<file path="config.mk">
export PLATFORM = asap7
export DESIGN_NAME = host_bus_master
export DESIGN_NICKNAME = d
export VERILOG_FILES = /design/src/rtl/host_bus_pkg.sv /design/src/rtl/host_bus_master.sv
export SDC_FILE = /design/constraint.sdc
export NUM_CORES = 1
export LEC_CHECK = 0
export ABC_AREA = 1
export BUFFER_PORTS_ARGS = -buffer_cell BUFx3_ASAP7_75t_R
export CAP_MARGIN = 20
export CORE_MARGIN = 1
export CORE_UTILIZATION = 35
export CORNER = TC
export CTS_CLUSTER_DIAMETER = 25
export DETAILED_ROUTE_END_ITERATION = 7
export PLACE_DENSITY = 0.55
export SYNTH_ARGS = -nofsm -noshare
export SYNTH_HDL_FRONTEND = slang
export SYNTH_SLANG_ARGS = --single-unit
</file>
<file path="constraint.sdc">
# times in ps, capacitances in fF
create_clock -name clk -period 680 [get_ports clk]
set_clock_uncertainty 10 [all_clocks]
set_input_delay 0 -clock clk [delete_from_list [all_inputs] [get_ports clk]]
set_output_delay 0 -clock clk [all_outputs]
set_load 0.5 [all_outputs]
</file>
<file path="src/rtl/host_bus_pkg.sv">
// Shared types and constants for the host bus master.
// Opcodes, FSM encoding and default response bytes.
package host_bus_pkg;

    localparam logic [7:0] OP_WRITE = 8'h01;
    localparam logic [7:0] OP_READ  = 8'h02;

    localparam logic [7:0] ACK_BYTE_DEF    = 8'hA5;
    localparam logic [7:0] ERR_TIMEOUT_DEF = 8'hEE;
    localparam logic [7:0] ERR_OPCODE_DEF  = 8'hEF;
    localparam int         TIMEOUT_DEF     = 1024;

    typedef enum logic [2:0] {
        ST_IDLE,
        ST_ADDR,
        ST_DATA,
        ST_BUS,
        ST_RESP
    } state_e;

    function automatic logic [31:0] put_byte(
        input logic [31:0] w,
        input logic [1:0]  idx,
        input logic [7:0]  b
    );
        logic [31:0] r;
        r = w;
        r[{idx, 3'b000} +: 8] = b;
        return r;
    endfunction

endpackage

</file>
<file path="src/rtl/host_bus_master.sv">
// Host-driven bus initiator fed by UART command frames.
// Assembles a frame, issues one 32-bit access, returns status/data.
module host_bus_master
    import host_bus_pkg::*;
#(
    parameter int         TIMEOUT_CYCLES = TIMEOUT_DEF,
    parameter logic [7:0] ACK_BYTE       = ACK_BYTE_DEF,
    parameter logic [7:0] ERR_TIMEOUT    = ERR_TIMEOUT_DEF,
    parameter logic [7:0] ERR_OPCODE     = ERR_OPCODE_DEF
) (
    input  logic        clk,
    input  logic        reset_n,
    input  logic        rx_valid,
    input  logic [7:0]  rx_data,
    output logic        rx_ready,
    output logic        tx_valid,
    output logic [7:0]  tx_data,
    input  logic        tx_ready,
    output logic        mem_valid,
    output logic        mem_instr,
    output logic [31:0] mem_addr,
    output logic [31:0] mem_wdata,
    output logic [3:0]  mem_wstrb,
    input  logic [31:0] mem_rdata,
    input  logic        mem_ready,
    output logic        busy
);

    localparam int          TW       = $clog2(TIMEOUT_CYCLES);
    localparam logic [TW-1:0] TMO_LAST = TW'(TIMEOUT_CYCLES - 1);

    state_e        state_q, state_d;
    logic          op_wr_q, op_wr_d;
    logic [1:0]    byte_cnt_q, byte_cnt_d;
    logic [31:0]   addr_q, addr_d;
    logic [31:0]   wdata_q, wdata_d;
    logic [31:0]   resp_q, resp_d;
    logic [1:0]    resp_cnt_q, resp_cnt_d;
    logic [TW-1:0] tmo_q, tmo_d;
    logic          rx_ready_q, rx_ready_d;
    logic          tx_valid_q, tx_valid_d;
    logic          mem_valid_q, mem_valid_d;
    logic          rx_fire;
    logic          tx_fire;

    assign rx_fire = rx_valid && rx_ready_q;
    assign tx_fire = tx_valid_q && tx_ready;

    // Next-state, frame assembly, bus wait and response shifting.
    always_comb begin
        state_d    = state_q;
        op_wr_d    = op_wr_q;
        byte_cnt_d = byte_cnt_q;
        addr_d     = addr_q;
        wdata_d    = wdata_q;
        resp_d     = resp_q;
        resp_cnt_d = resp_cnt_q;
        tmo_d      = tmo_q;
        unique case (state_q)
            ST_IDLE: begin
                tmo_d = '0;
                if (rx_fire) begin
                    if (rx_data == OP_WRITE || rx_data == OP_READ) begin
                        op_wr_d    = (rx_data == OP_WRITE);
                        byte_cnt_d = 2'd0;
                        state_d    = ST_ADDR;
                    end else begin
                        resp_d     = {24'h0, ERR_OPCODE};
                        resp_cnt_d = 2'd0;
                        state_d    = ST_RESP;
                    end
                end
            end
            ST_ADDR: begin
                if (rx_fire) begin
                    addr_d     = put_byte(addr_q, byte_cnt_q, rx_data);
                    byte_cnt_d = byte_cnt_q + 2'd1;
                    if (byte_cnt_q == 2'd3) begin
                        byte_cnt_d = 2'd0;
                        tmo_d      = '0;
                        state_d    = op_wr_q ? ST_DATA : ST_BUS;
                    end
                end
            end
            ST_DATA: begin
                if (rx_fire) begin
                    wdata_d    = put_byte(wdata_q, byte_cnt_q, rx_data);
                    byte_cnt_d = byte_cnt_q + 2'd1;
                    if (byte_cnt_q == 2'd3) begin
                        byte_cnt_d = 2'd0;
                        tmo_d      = '0;
                        state_d    = ST_BUS;
                    end
                end
            end
            ST_BUS: begin
                if (mem_ready) begin
                    resp_d     = op_wr_q ? {24'h0, ACK_BYTE} : mem_rdata;
                    resp_cnt_d = op_wr_q ? 2'd0 : 2'd3;
                    state_d    = ST_RESP;
                end else if (tmo_q == TMO_LAST) begin
                    resp_d     = {24'h0, ERR_TIMEOUT};
                    resp_cnt_d = 2'd0;
                    state_d    = ST_RESP;
                end else begin
                    tmo_d = tmo_q + 1'b1;
                end
            end
            ST_RESP: begin
                if (tx_fire) begin
                    if (resp_cnt_q == 2'd0) begin
                        state_d = ST_IDLE;
                    end else begin
                        resp_d     = resp_q >> 8;
                        resp_cnt_d = resp_cnt_q - 2'd1;
                    end
                end
            end
            default: state_d = ST_IDLE;
        endcase
        rx_ready_d  = (state_d == ST_IDLE) || (state_d == ST_ADDR) ||
                      (state_d == ST_DATA);
        tx_valid_d  = (state_d == ST_RESP);
        mem_valid_d = (state_d == ST_BUS);
    end

    // State and datapath registers with synchronous active-low reset.
    always_ff @(posedge clk) begin
        if (!reset_n) begin
            state_q     <= ST_IDLE;
            op_wr_q     <= 1'b0;
            byte_cnt_q  <= 2'd0;
            addr_q      <= 32'h0;
            wdata_q     <= 32'h0;
            resp_q      <= 32'h0;
            resp_cnt_q  <= 2'd0;
            tmo_q       <= '0;
            rx_ready_q  <= 1'b0;
            tx_valid_q  <= 1'b0;
            mem_valid_q <= 1'b0;
        end else begin
            state_q     <= state_d;
            op_wr_q     <= op_wr_d;
            byte_cnt_q  <= byte_cnt_d;
            addr_q      <= addr_d;
            wdata_q     <= wdata_d;
            resp_q      <= resp_d;
            resp_cnt_q  <= resp_cnt_d;
            tmo_q       <= tmo_d;
            rx_ready_q  <= rx_ready_d;
            tx_valid_q  <= tx_valid_d;
            mem_valid_q <= mem_valid_d;
        end
    end

    assign rx_ready  = rx_ready_q;
    assign tx_valid  = tx_valid_q;
    assign tx_data   = resp_q[7:0];
    assign mem_valid = mem_valid_q;
    assign mem_instr = 1'b0;
    assign mem_addr  = addr_q;
    assign mem_wdata = wdata_q;
    assign mem_wstrb = (mem_valid_q && op_wr_q) ? 4'hf : 4'h0;
    assign busy      = (state_q != ST_IDLE);

endmodule

</file>
Word-level counts from Yosys, hierarchy flattened
Index checks and enable logic that the tools add are counted.

Flip-flop bits (word level): 117. Latch bits: 0. Memory bits (writable): 0. ROM bits: 0. Bits of input ports: 45. Output and inout bits: 81. Logic and storage cells: 100. Memories: 0.

Add/subtract/negate cells: 4. $mul: 0. Divide/modulo/power cells: 0. Order comparisons: 0. Eq/ne operators: 22. Shift operators: 2. Multiplexer cells: 41. Bitwise gates (word level): 0. Reductions and logical operators: 20.

Operators with widths (number): 32-bit two-way mux (7); 32-bit one-hot mux with 3 select lines (1); 32-bit bitwise mux (2); 10-bit two-way mux (4); 8-bit by 7-bit variable shift with 32-bit output, first input constant (1); 8-bit by 7-bit indexed part select with 32-bit output (1); 3-bit two-way mux (10); 10-bit one-hot mux with 3 select lines (1); 2-bit two-way mux (11); 3-bit one-hot mux with 5 select lines (1); 2-bit != test, second input constant (7); 3-bit by 2-bit equality test with 1-bit output, second input constant (4); 10-bit by 1-bit adder with 10-bit output, second input constant (1); 10-bit equality test, second input constant (1); 3-bit nonzero test (3); 8-bit by 1-bit equality test with 1-bit output, second input constant (1); 8-bit by 2-bit equality test with 1-bit output, second input constant (1); 5-bit negation with 7-bit output (1); 3-bit by 1-bit equality test with 1-bit output, second input constant (2); 3-bit equality test, second input constant (2); 3-bit zero test (2); 2-bit one-hot mux with 3 select lines (1); 6-bit AND reduction (1); 5-bit AND reduction (1); other kinds (16) (22).

Depth between registers and ports, before layout
Gate-level depths: netlist of run 1.

Word-level depth: 8. Mapped depth: 9. Mapped depth without buffers: 8.

Worst setup path before layout of run 1
Ideal clock, no wire load.

Kind: flip-flop to flip-flop. Start point: register state_q[1]. End point: register resp_q[13]. Library setup time: 21.5 ps. Data arrival time: 269.5 ps. Required time: 648.5 ps. Setup slack: 379.0 ps. Cell stages (with the launch flop): 10. Buffers on the path: 1. Period minus slack after synthesis: 301.0 ps. Path through: DFFHQNx1 -> NOR2x2 -> NAND2x2 -> INVx4 -> OAI21x1 -> INVx2 -> NAND2x2 -> BUFx4f -> OAI21x1 -> AOI21x1.

Longest elaborated chain between the ends: 3. Elaborated cells on any way between the ends: 11. Those cells by class: eq/ne: 7; mux: 1; reduce/logical: 3.

Ends and longest elaborated chain: start: declaration (RTL line host_bus_master.sv:32) `state_e state_q, state_d;`; start signal: assignment (RTL line host_bus_master.sv:142) `state_q <= state_d;`; 3-bit by 2-bit equality test with 1-bit output (tied with other cells) (RTL line host_bus_master.sv:59) `unique case (state_q)`; 3-bit != test (no line) (tied with other cells); 6-bit AND reduction (no line); end signal: assignment (RTL line host_bus_master.sv:147) `resp_q <= resp_d;`; end: declaration (RTL line host_bus_master.sv:37) `logic [31:0] resp_q, resp_d;`.

Parallel ways exist; a longest one is shown, timed or not. A chain may end at the register's enable or synchronous reset.

Worst setup path in the final report of run 1
Start point: register state_q[2]. End point: register resp_q[12].

The elaborated chain is that of the path after synthesis.

==> summary.txt, run 1 <==
Run status
  – Outcome: finished clean

Pwr
  – Worst voltage drop across the vdd grid: 1.88 mV
  – Relative contribution of sequential cells to total power: 37.5%
  – Pint: between 0.0004 and 0.0005 W
  – Net switching component of the power: roughly 0.00013 W
  – Clock group share of total power: 52.9%
  – Leak Pwr: between 100 and 150 nW
  – Switching power share of the total: 24.5%
  – Logic gate share of total power: 9.6%
  – Total power density per cell area: 4490 nW/um2

STA
  – Max-slew headroom: 30.1%
  – Setup repair after global routing missed its margin: false
  – Transition at the pin with the smallest max-transition slack: about 220 ps
  – Highest clock rate: 2.23 GHz
  – Fin Setup TNS: 0 ps
  – Final critical-path share of the clock period: approximately two thirds
  – Number of slew-limit violations in the final report: 0
  – Fin crit period: roughly 450 ps
  – Hold Violations, Final: 0
  – Final number of setup-violating endpoints: 0

Synth
  – Net count after synthesis: 798
  – Post-synth design cell area: 92.9 um2
  – FF+latch count, synth: ~120
  – Sequential area share after synthesis: 36.4%
  – Post-Synthesis Mean Instance Area: 0.123 um2
  – Cell count after synthesis: about 750
  – Yosys warnings: 1
  – Count of different cell masters after synthesis: 30

Flow run
  – Max cap viols: 0

Worst setup path
  – CP max stage delay: 104 ps
  – Register-to-Register Path Depth: 7
  – Top fanout value on the critical path: 26
  – Data arrival, critical path: approximately 500 ps
  – Endpoint of the most critical setup path: resp_q[12]$_SDFFE_PN0P_
  – Critical path, cell by cell: NOR2x1 -> NAND2x1 -> OAI21x1 -> NOR2x2 -> NAND3x1 -> BUFx2 -> AOI21x1
  – Reg-to-Reg End: resp_q[12]$_SDFFE_PN0P_
  – Startpoint type of the worst setup path: flip-flop
  – Element type at the critical path end: flip-flop
  – Startpoint of the lowest-slack register-to-register path: state_q[2]$_SDFF_PN0_
  – Kind of cell with the highest combined delay on the critical path: simple AND/OR/NAND/NOR gates
  – Startpoint of the most critical setup path: state_q[2]$_SDFF_PN0_
  – Critical Setup Path Class: reg -> reg
  – Number of cells on the critical path: 7
  – Crit path required time: 736 ps
  – Worst R2R Setup Slack: 231 ps
  – Crit path max-delay cell type: NOR2x1
  – Count of buffer and inverter cells on the critical path: 1

Final layout
  – Number of antenna cells inserted: 0
  – Area grow syn2layout: 32.0%
  – Area of the multi-input gates: 47.8 um2
  – Area occupied by registers: 33.8 um2
  – Fraction of final layout cells sized beyond drive strength 1: 42.6%
  – Final Net Count: 1058
  – Core utilization of the finished layout: 46.6%
  – Filler instances: 1424
  – Count of non-filler cells in the finished layout: between 1000 and 1500

Placed design
  – Port Buffer Count: roughly 120
  – Final GP Congestion: 0.515
  – Cell count after placement: roughly 940
  – HPWL reported at the end of detailed placement: 1300 um

Detailed routing
  – Aggregate routed wire length: 1980 um
  – Number of antenna-violating nets in the routed design: 0
  – Remaining routing DRC violations: 0
  – Detailed Route Iter0 Violations: 80
  – Via/cell ratio: 5.93
  – Count of TritonRoute iterations in the first routing pass: 3
  – Via count: 6800
  – Routed length per placed instance: 1.73 um

Clock network
  – Number of H-tree branching levels: 4
  – Insertion delay to the later sink of the worst-skew pair: around 84 ps
  – Clock root cell: BUFx4
  – Clock sink count: 116
  – CTS tree: done
  – Max clock buf depth: 2
  – Inserted Clock Buffers: 17
  – Clock-pin slew on the worst setup and hold paths: 16 ps

Floorplanning
  – Count of boundary I/O pins: ~130
  – FP Rows: 60
  – Total Die Area: 334 um2
  – Initial standard-cell utilization of the core: a little over a third
  – Die Ht: 18.3 um
  – Horiz. Die Dim: 18.3 um
  – Core Box Area: 263 um2

GRT
  – First-pass GRT wire length: between 3000 and 4000 um
  – Total routing usage reported by global routing: 7.35%
  – Maximum number of pins on one net before global-route repair: 37
  – Sum of overflow across all layers after global routing: 0
  – Via count of the first global-routing pass: ~6700

Hold path
  – Worst min path class: in -> reg
## stage by stage
stage          hold WS, ps  setup WS [ps]  instance area (um2)  total power [W]
6_report              3.00            231                  123         0.000550
5_1_grt               1.09            211                  123         0.000563
4_1_cts             0.0694            235                  122         0.000554
3_5_place_dp          17.2            251                  103         0.000255
3_3_place_gp          16.6            255                  102         0.000254
2_1_floorplan      -0.0697            379                 92.9         0.000245
## power groups by stage
stage	Combinational [W]	Sequential, W	Clock, W
after floorplan	0.0000327	0.000213	0
after global placement	0.0000407	0.000213	0
after detailed placement	0.0000415	0.000213	0
after CTS	0.0000533	0.000206	0.000294
after global routing	0.0000558	0.000206	0.000301
final	0.0000529	0.000206	0.000291
## routing by layer
metal  vias to the layer above  part of all wire (%)  wire length [um]  GRT usage (%)
M1                        2900                     -                 -              -
M2                        3587                    41               813           16.1
M3                         213                    50               998           15.2
M4                         100                   4.3                86           1.91
M5                           0                   4.2                84           2.50
M6                           0                     0                 0              0
M7                           -                     0                 0              0
## worst min-delay path, cell delays in order
cell    delay, ps
BUFx2          15
BUFx2          17
BUFx3          19
BUFx2          32
NOR2x1         16
NOR2x1         11
## worst min path at each step
stage / from / endpoint / cells after the start / slack (ps)
2_1_floorplan: mem_rdata[24] / resp_q[24]$_SDFFE_PN0P_ / 2 / -0.07
3_3_place_gp: mem_rdata[29] / resp_q[29]$_SDFFE_PN0P_ / 3 / 17
3_5_place_dp: mem_rdata[30] / resp_q[30]$_SDFFE_PN0P_ / 3 / 17
4_1_cts: mem_rdata[16] / resp_q[16]$_SDFFE_PN0P_ / 7 / 0.07
5_1_grt: rx_data[1] / mem_addr[9]$_SDFFE_PN0P_ / 6 / 1
6_report: rx_data[1] / mem_addr[9]$_SDFFE_PN0P_ / 6 / 3
## area by class of cell
| type | instances | share of cell area [%] |
|---|---|---|
| Multi-Input combinational cell | 443 | 39.0 |
| Timing Repair Buffer | 300 | 19.6 |
| Inverter | 134 | 4.92 |
| Clock inverter | 9 | 1.38 |
| Tie cell | 1 | 0.0357 |
| Tap cell | 120 | 2.85 |
| Clock buffer | 23 | 4.59 |
| Sequential cell | 116 | 27.6 |
## cells in the final DEF, fill, tap and decap left out, types with 8 or more instances in the layout
cell type,Yosys,final
AO21x1,44,44
NOR2x1,59,59
OAI21x1,49,49
BUFx2,46,174
BUFx10,0,16
NAND3x1,32,32
DFFHQNx1,116,116
AOI21x1,93,93
BUFx3,3,126
OA211x2,8,8
INVx1,128,127
NAND2x1,53,53
OA21x2,46,46
AND2x2,23,23
## registers in the layout, indices dropped and copies added, names as in the netlist
| signal | cells |
|---|---|
| mem_addr | 32 |
| mem_wdata | 32 |
| resp_q | 32 |
| tmo_q | 10 |
| state_q | 3 |
| byte_cnt_q | 2 |
| resp_cnt_q | 2 |
| mem_valid | 1 |
| op_wr_q | 1 |
| rx_ready | 1 |
## kinds of logic (layout without fill, tap and decap cells)
family,count (synthesis),count (layout),share of synthesized area (%)
AND/OR/NAND/NOR,190,190,21.2
buffers and inverters,193,466,12.1
other,1,1,0.0471
AO/OA/AOI/OAI,246,246,29.1
flip-flops,116,116,36.4
XOR/XNOR,7,7,1.21
## synth_stat cells, drive strengths merged
| cell type | count | area [um2] |
|---|---|---|
| AND2 | 23 | 2.01 |
| TIELO | 1 | 0.0437 |
| NAND2 | 59 | 5.51 |
| AOI211 | 3 | 0.525 |
| OAI21 | 49 | 5.72 |
| XNOR2 | 4 | 0.642 |
| OR4 | 1 | 0.102 |
| NOR3 | 1 | 0.160 |
| OR3 | 6 | 0.525 |
| AOI21 | 93 | 10.8 |
| OA22 | 3 | 0.437 |
| OA21 | 46 | 4.69 |
| AO21 | 44 | 3.85 |
| OA211 | 8 | 0.933 |
| XOR2 | 3 | 0.481 |
| INV | 134 | 6.01 |
| DFFHQN | 116 | 33.8 |
| AND3 | 4 | 0.350 |
| BUF | 59 | 5.19 |
| NOR2 | 64 | 5.89 |
| NAND3 | 32 | 5.13 |
## what timing repair did
item | in CTS | in global routing
resized for setup | 0 | 0
hold buffers | 171 | 2
setup buffers | 0 | 0
hold endpoints to repair | 112 | 9
(Power assumes the default switching activity.)
==> run 2: changes to the inputs <==
- clock period: 680 -> 414 ps (I/O delays scaled with it)
==> summary.txt, run 2 (synthesis gave the netlist of run 1 again) <==
Detailed routing
  – M2 wire length: 828 um (+1.8%)
  – Count of TritonRoute iterations in the first routing pass: 3 (unchanged)
  – Routed length per placed instance: 1.74 um (+0.84%)
  – Detailed Route Iter0 Violations: 97 (+21%)
  – Via count: 6877 (+1.1%)
  – Wire length on M4: 98 um (+14%)
  – M3 wire len: 986 um (-1.2%)
  – Number of antenna-violating nets in the routed design: 0 (unchanged)
  – Aggregate routed wire length: 2000 um (+0.76%)
  – Remaining routing DRC violations: 0 (unchanged)
  – Via/cell ratio: 6.01 (+1.2%)

Floorplanning
  – Core Box Area: 263 um2 (unchanged)
  – FP Rows: 60 (unchanged)
  – Horiz. Die Dim: 18.3 um (unchanged)
  – Total Die Area: 334 um2 (unchanged)
  – Count of boundary I/O pins: 126 (unchanged)
  – Initial standard-cell utilization of the core: 35.3% (unchanged)
  – Die Ht: 18.3 um (unchanged)

Worst setup path
  – Element type at the critical path end: flip-flop
  – CP max stage delay: 88 ps (-16 ps)
  – Kind of cell with the highest combined delay on the critical path: buffers and inverters
  – Critical Setup Path Class: reg -> reg
  – Data arrival, critical path: 427 ps (-77 ps)
  – Critical path, cell by cell: NAND2x2 -> INVx4 -> OAI21x1 -> NOR2x2 -> BUFx3 -> NAND3x1 -> AOI21x1 -> BUFx2
  – Startpoint type of the worst setup path: flip-flop
  – Count of buffer and inverter cells on the critical path: 3 (+2)
  – Top fanout value on the critical path: 26 (unchanged)
  – Crit path max-delay cell type: DFFHQNx1
  – Crit path required time: 482 ps (-254 ps)

STA
  – Number of slew-limit violations in the final report: 0 (unchanged)
  – Hold Violations, Final: 0 (unchanged)
  – Highest clock rate: 2.78 GHz (+25%)
  – Final critical-path share of the clock period: 86.8% (+21 points)
  – Max-slew headroom: 53.7% (+24 points)
  – Final number of setup-violating endpoints: 0 (unchanged)
  – Fin Setup TNS: 0 ps (unchanged)
  – Fin crit period: 359 ps (-89.4 ps)
  – Transition at the pin with the smallest max-transition slack: 148 ps (-75.5 ps)
  – Setup repair after global routing missed its margin: false

Clock network
  – Inserted Clock Buffers: 17 (unchanged)
  – Setup Buffers After CTS: 0 (unchanged)
  – CTS tree: done
  – Clock root cell: BUFx4
  – Number of H-tree branching levels: 4 (unchanged)
  – Hold-fix buffers, CTS: 165 (-3.5%)
  – Cells resized by post-CTS repair: 0 (unchanged)
  – Clock-pin slew on the worst setup and hold paths: 15 ps (about the same)
  – Insertion delay to the later sink of the worst-skew pair: 84 ps (about the same)
  – Clock sink count: 116 (unchanged)
  – Max clock buf depth: 2 (unchanged)

Final layout
  – Leading cell types in the layout, fill and taps excluded: 165 x BUFx2, 131 x BUFx3, 127 x INVx1
  – Filler instances: 1397 (-1.9%)
  – Final Net Count: 1058 (unchanged)
  – Summed area of non-filler cells in the final layout: 121 um2 (-1.6%)
  – Fraction of final layout cells sized beyond drive strength 1: 42.5% (-0.056 points)
  – Most common cell after layout, fill and taps aside: BUFx2
  – Area grow syn2layout: 29.9%
  – Number of antenna cells inserted: 0 (unchanged)

Pwr
  – Total power density per cell area: 6690 nW/um2 (+49%)
  – Leak Pwr: 124 nW (-1.6%)
  – Worst voltage drop across the vdd grid: 2.58 mV (+37%)

GRT
  – Total routing usage reported by global routing: 7.40% (+0.049 points)
  – Via count of the first global-routing pass: 6680 (+0.41%)
  – Maximum number of pins on one net before global-route repair: 41 (+11%)
  – Sum of overflow across all layers after global routing: 0 (unchanged)
  – First-pass GRT wire length: 3250 um (+1.5%)

Placed design
  – Instance area after placement: 103 um2 (+0.57%)
  – HPWL reported at the end of detailed placement: 1300 um (about the same)
  – Port Buffer Count: 124 (unchanged)
  – Final GP Congestion: 0.534 (+3.6%)

Flow run
  – Max cap viols: 0 (unchanged)

Run status
  – Outcome: finished clean

Hold path
  – Worst min path class: in -> reg
==> run 2: cell type report <==
| class | instances | area [um2] | area share [%] |
|---|---|---|---|
| multi-input cells | 443 | 47.8 | 39.6 |
| flip-flops and latches | 116 | 33.8 | 28.0 |
| repair buffers | 300 | 24.1 | 20.0 |
| inverters | 134 | 6.04 | 5.00 |
| clock buffers | 19 | 4.01 | 3.32 |
| well taps | 120 | 3.50 | 2.90 |
| clock inverters | 12 | 1.36 | 1.12 |
| tie cells | 1 | 0.0437 | 0.0363 |
==> run 2: final timing paths <==
| kind | from | end | slack (ps) | cells past startpoint |
|---|---|---|---|---|
| max | state_q[2]$_SDFF_PN0_ | resp_q[10]$_SDFFE_PN0P_ | 55 | 8 |
| min | rx_data[5] | op_wr_q$_SDFFE_PN0P_ | 2 | 7 |
| max reg2reg | state_q[2]$_SDFF_PN0_ | resp_q[10]$_SDFFE_PN0P_ | 55 | 8 |
| min reg2reg | mem_addr[19]$_SDFFE_PN0P_ | mem_addr[19]$_SDFFE_PN0P_ | 43 | 1 |
==> run 2: routing by layer <==
layer  part of all wire [%]  track usage (%)
M3                       49             15.2
M6                        0                0
M2                       41             16.4
M5                      4.3             2.48
M4                      4.9             1.98
M7                        0                0
==> run 2: power by group <==
group	switching (W)	internal [W]	total, W
logic	0.0000491	0.0000376	0.0000868
registers	0.00000184	0.000337	0.000339
clock network	0.000162	0.000219	0.000381
total	0.000213	0.000594	0.000807
==> run 2: metrics by stage <==
| stage | util, % | cells | setup WS (ps) | power, W | hold slack [ps] |
|---|---|---|---|---|---|
| final | 45.8 | 1145 | 54.8 | 0.000807 | 1.54 |
| after global routing | 45.8 | 1145 | 40.5 | 0.000826 | 0.551 |
| after CTS | 45.8 | 1145 | 56.3 | 0.000812 | 0.481 |
| after detailed placement | 39.2 | 949 | 73.8 | 0.000419 | 17.0 |
| after global placement | 39.2 | 949 | 78.4 | 0.000419 | 16.8 |
| after floorplan | - | 753 | 113 | 0.000403 | -0.0697 |
==> run 2: worst reg2reg max path: stages (launching register included) <==
cell and delay, ps:
DFFHQNx1 88, NAND2x2 51, INVx4 25, OAI21x1 30, NOR2x2 16, BUFx3 56, NAND3x1 40, AOI21x1 13
BUFx2 24
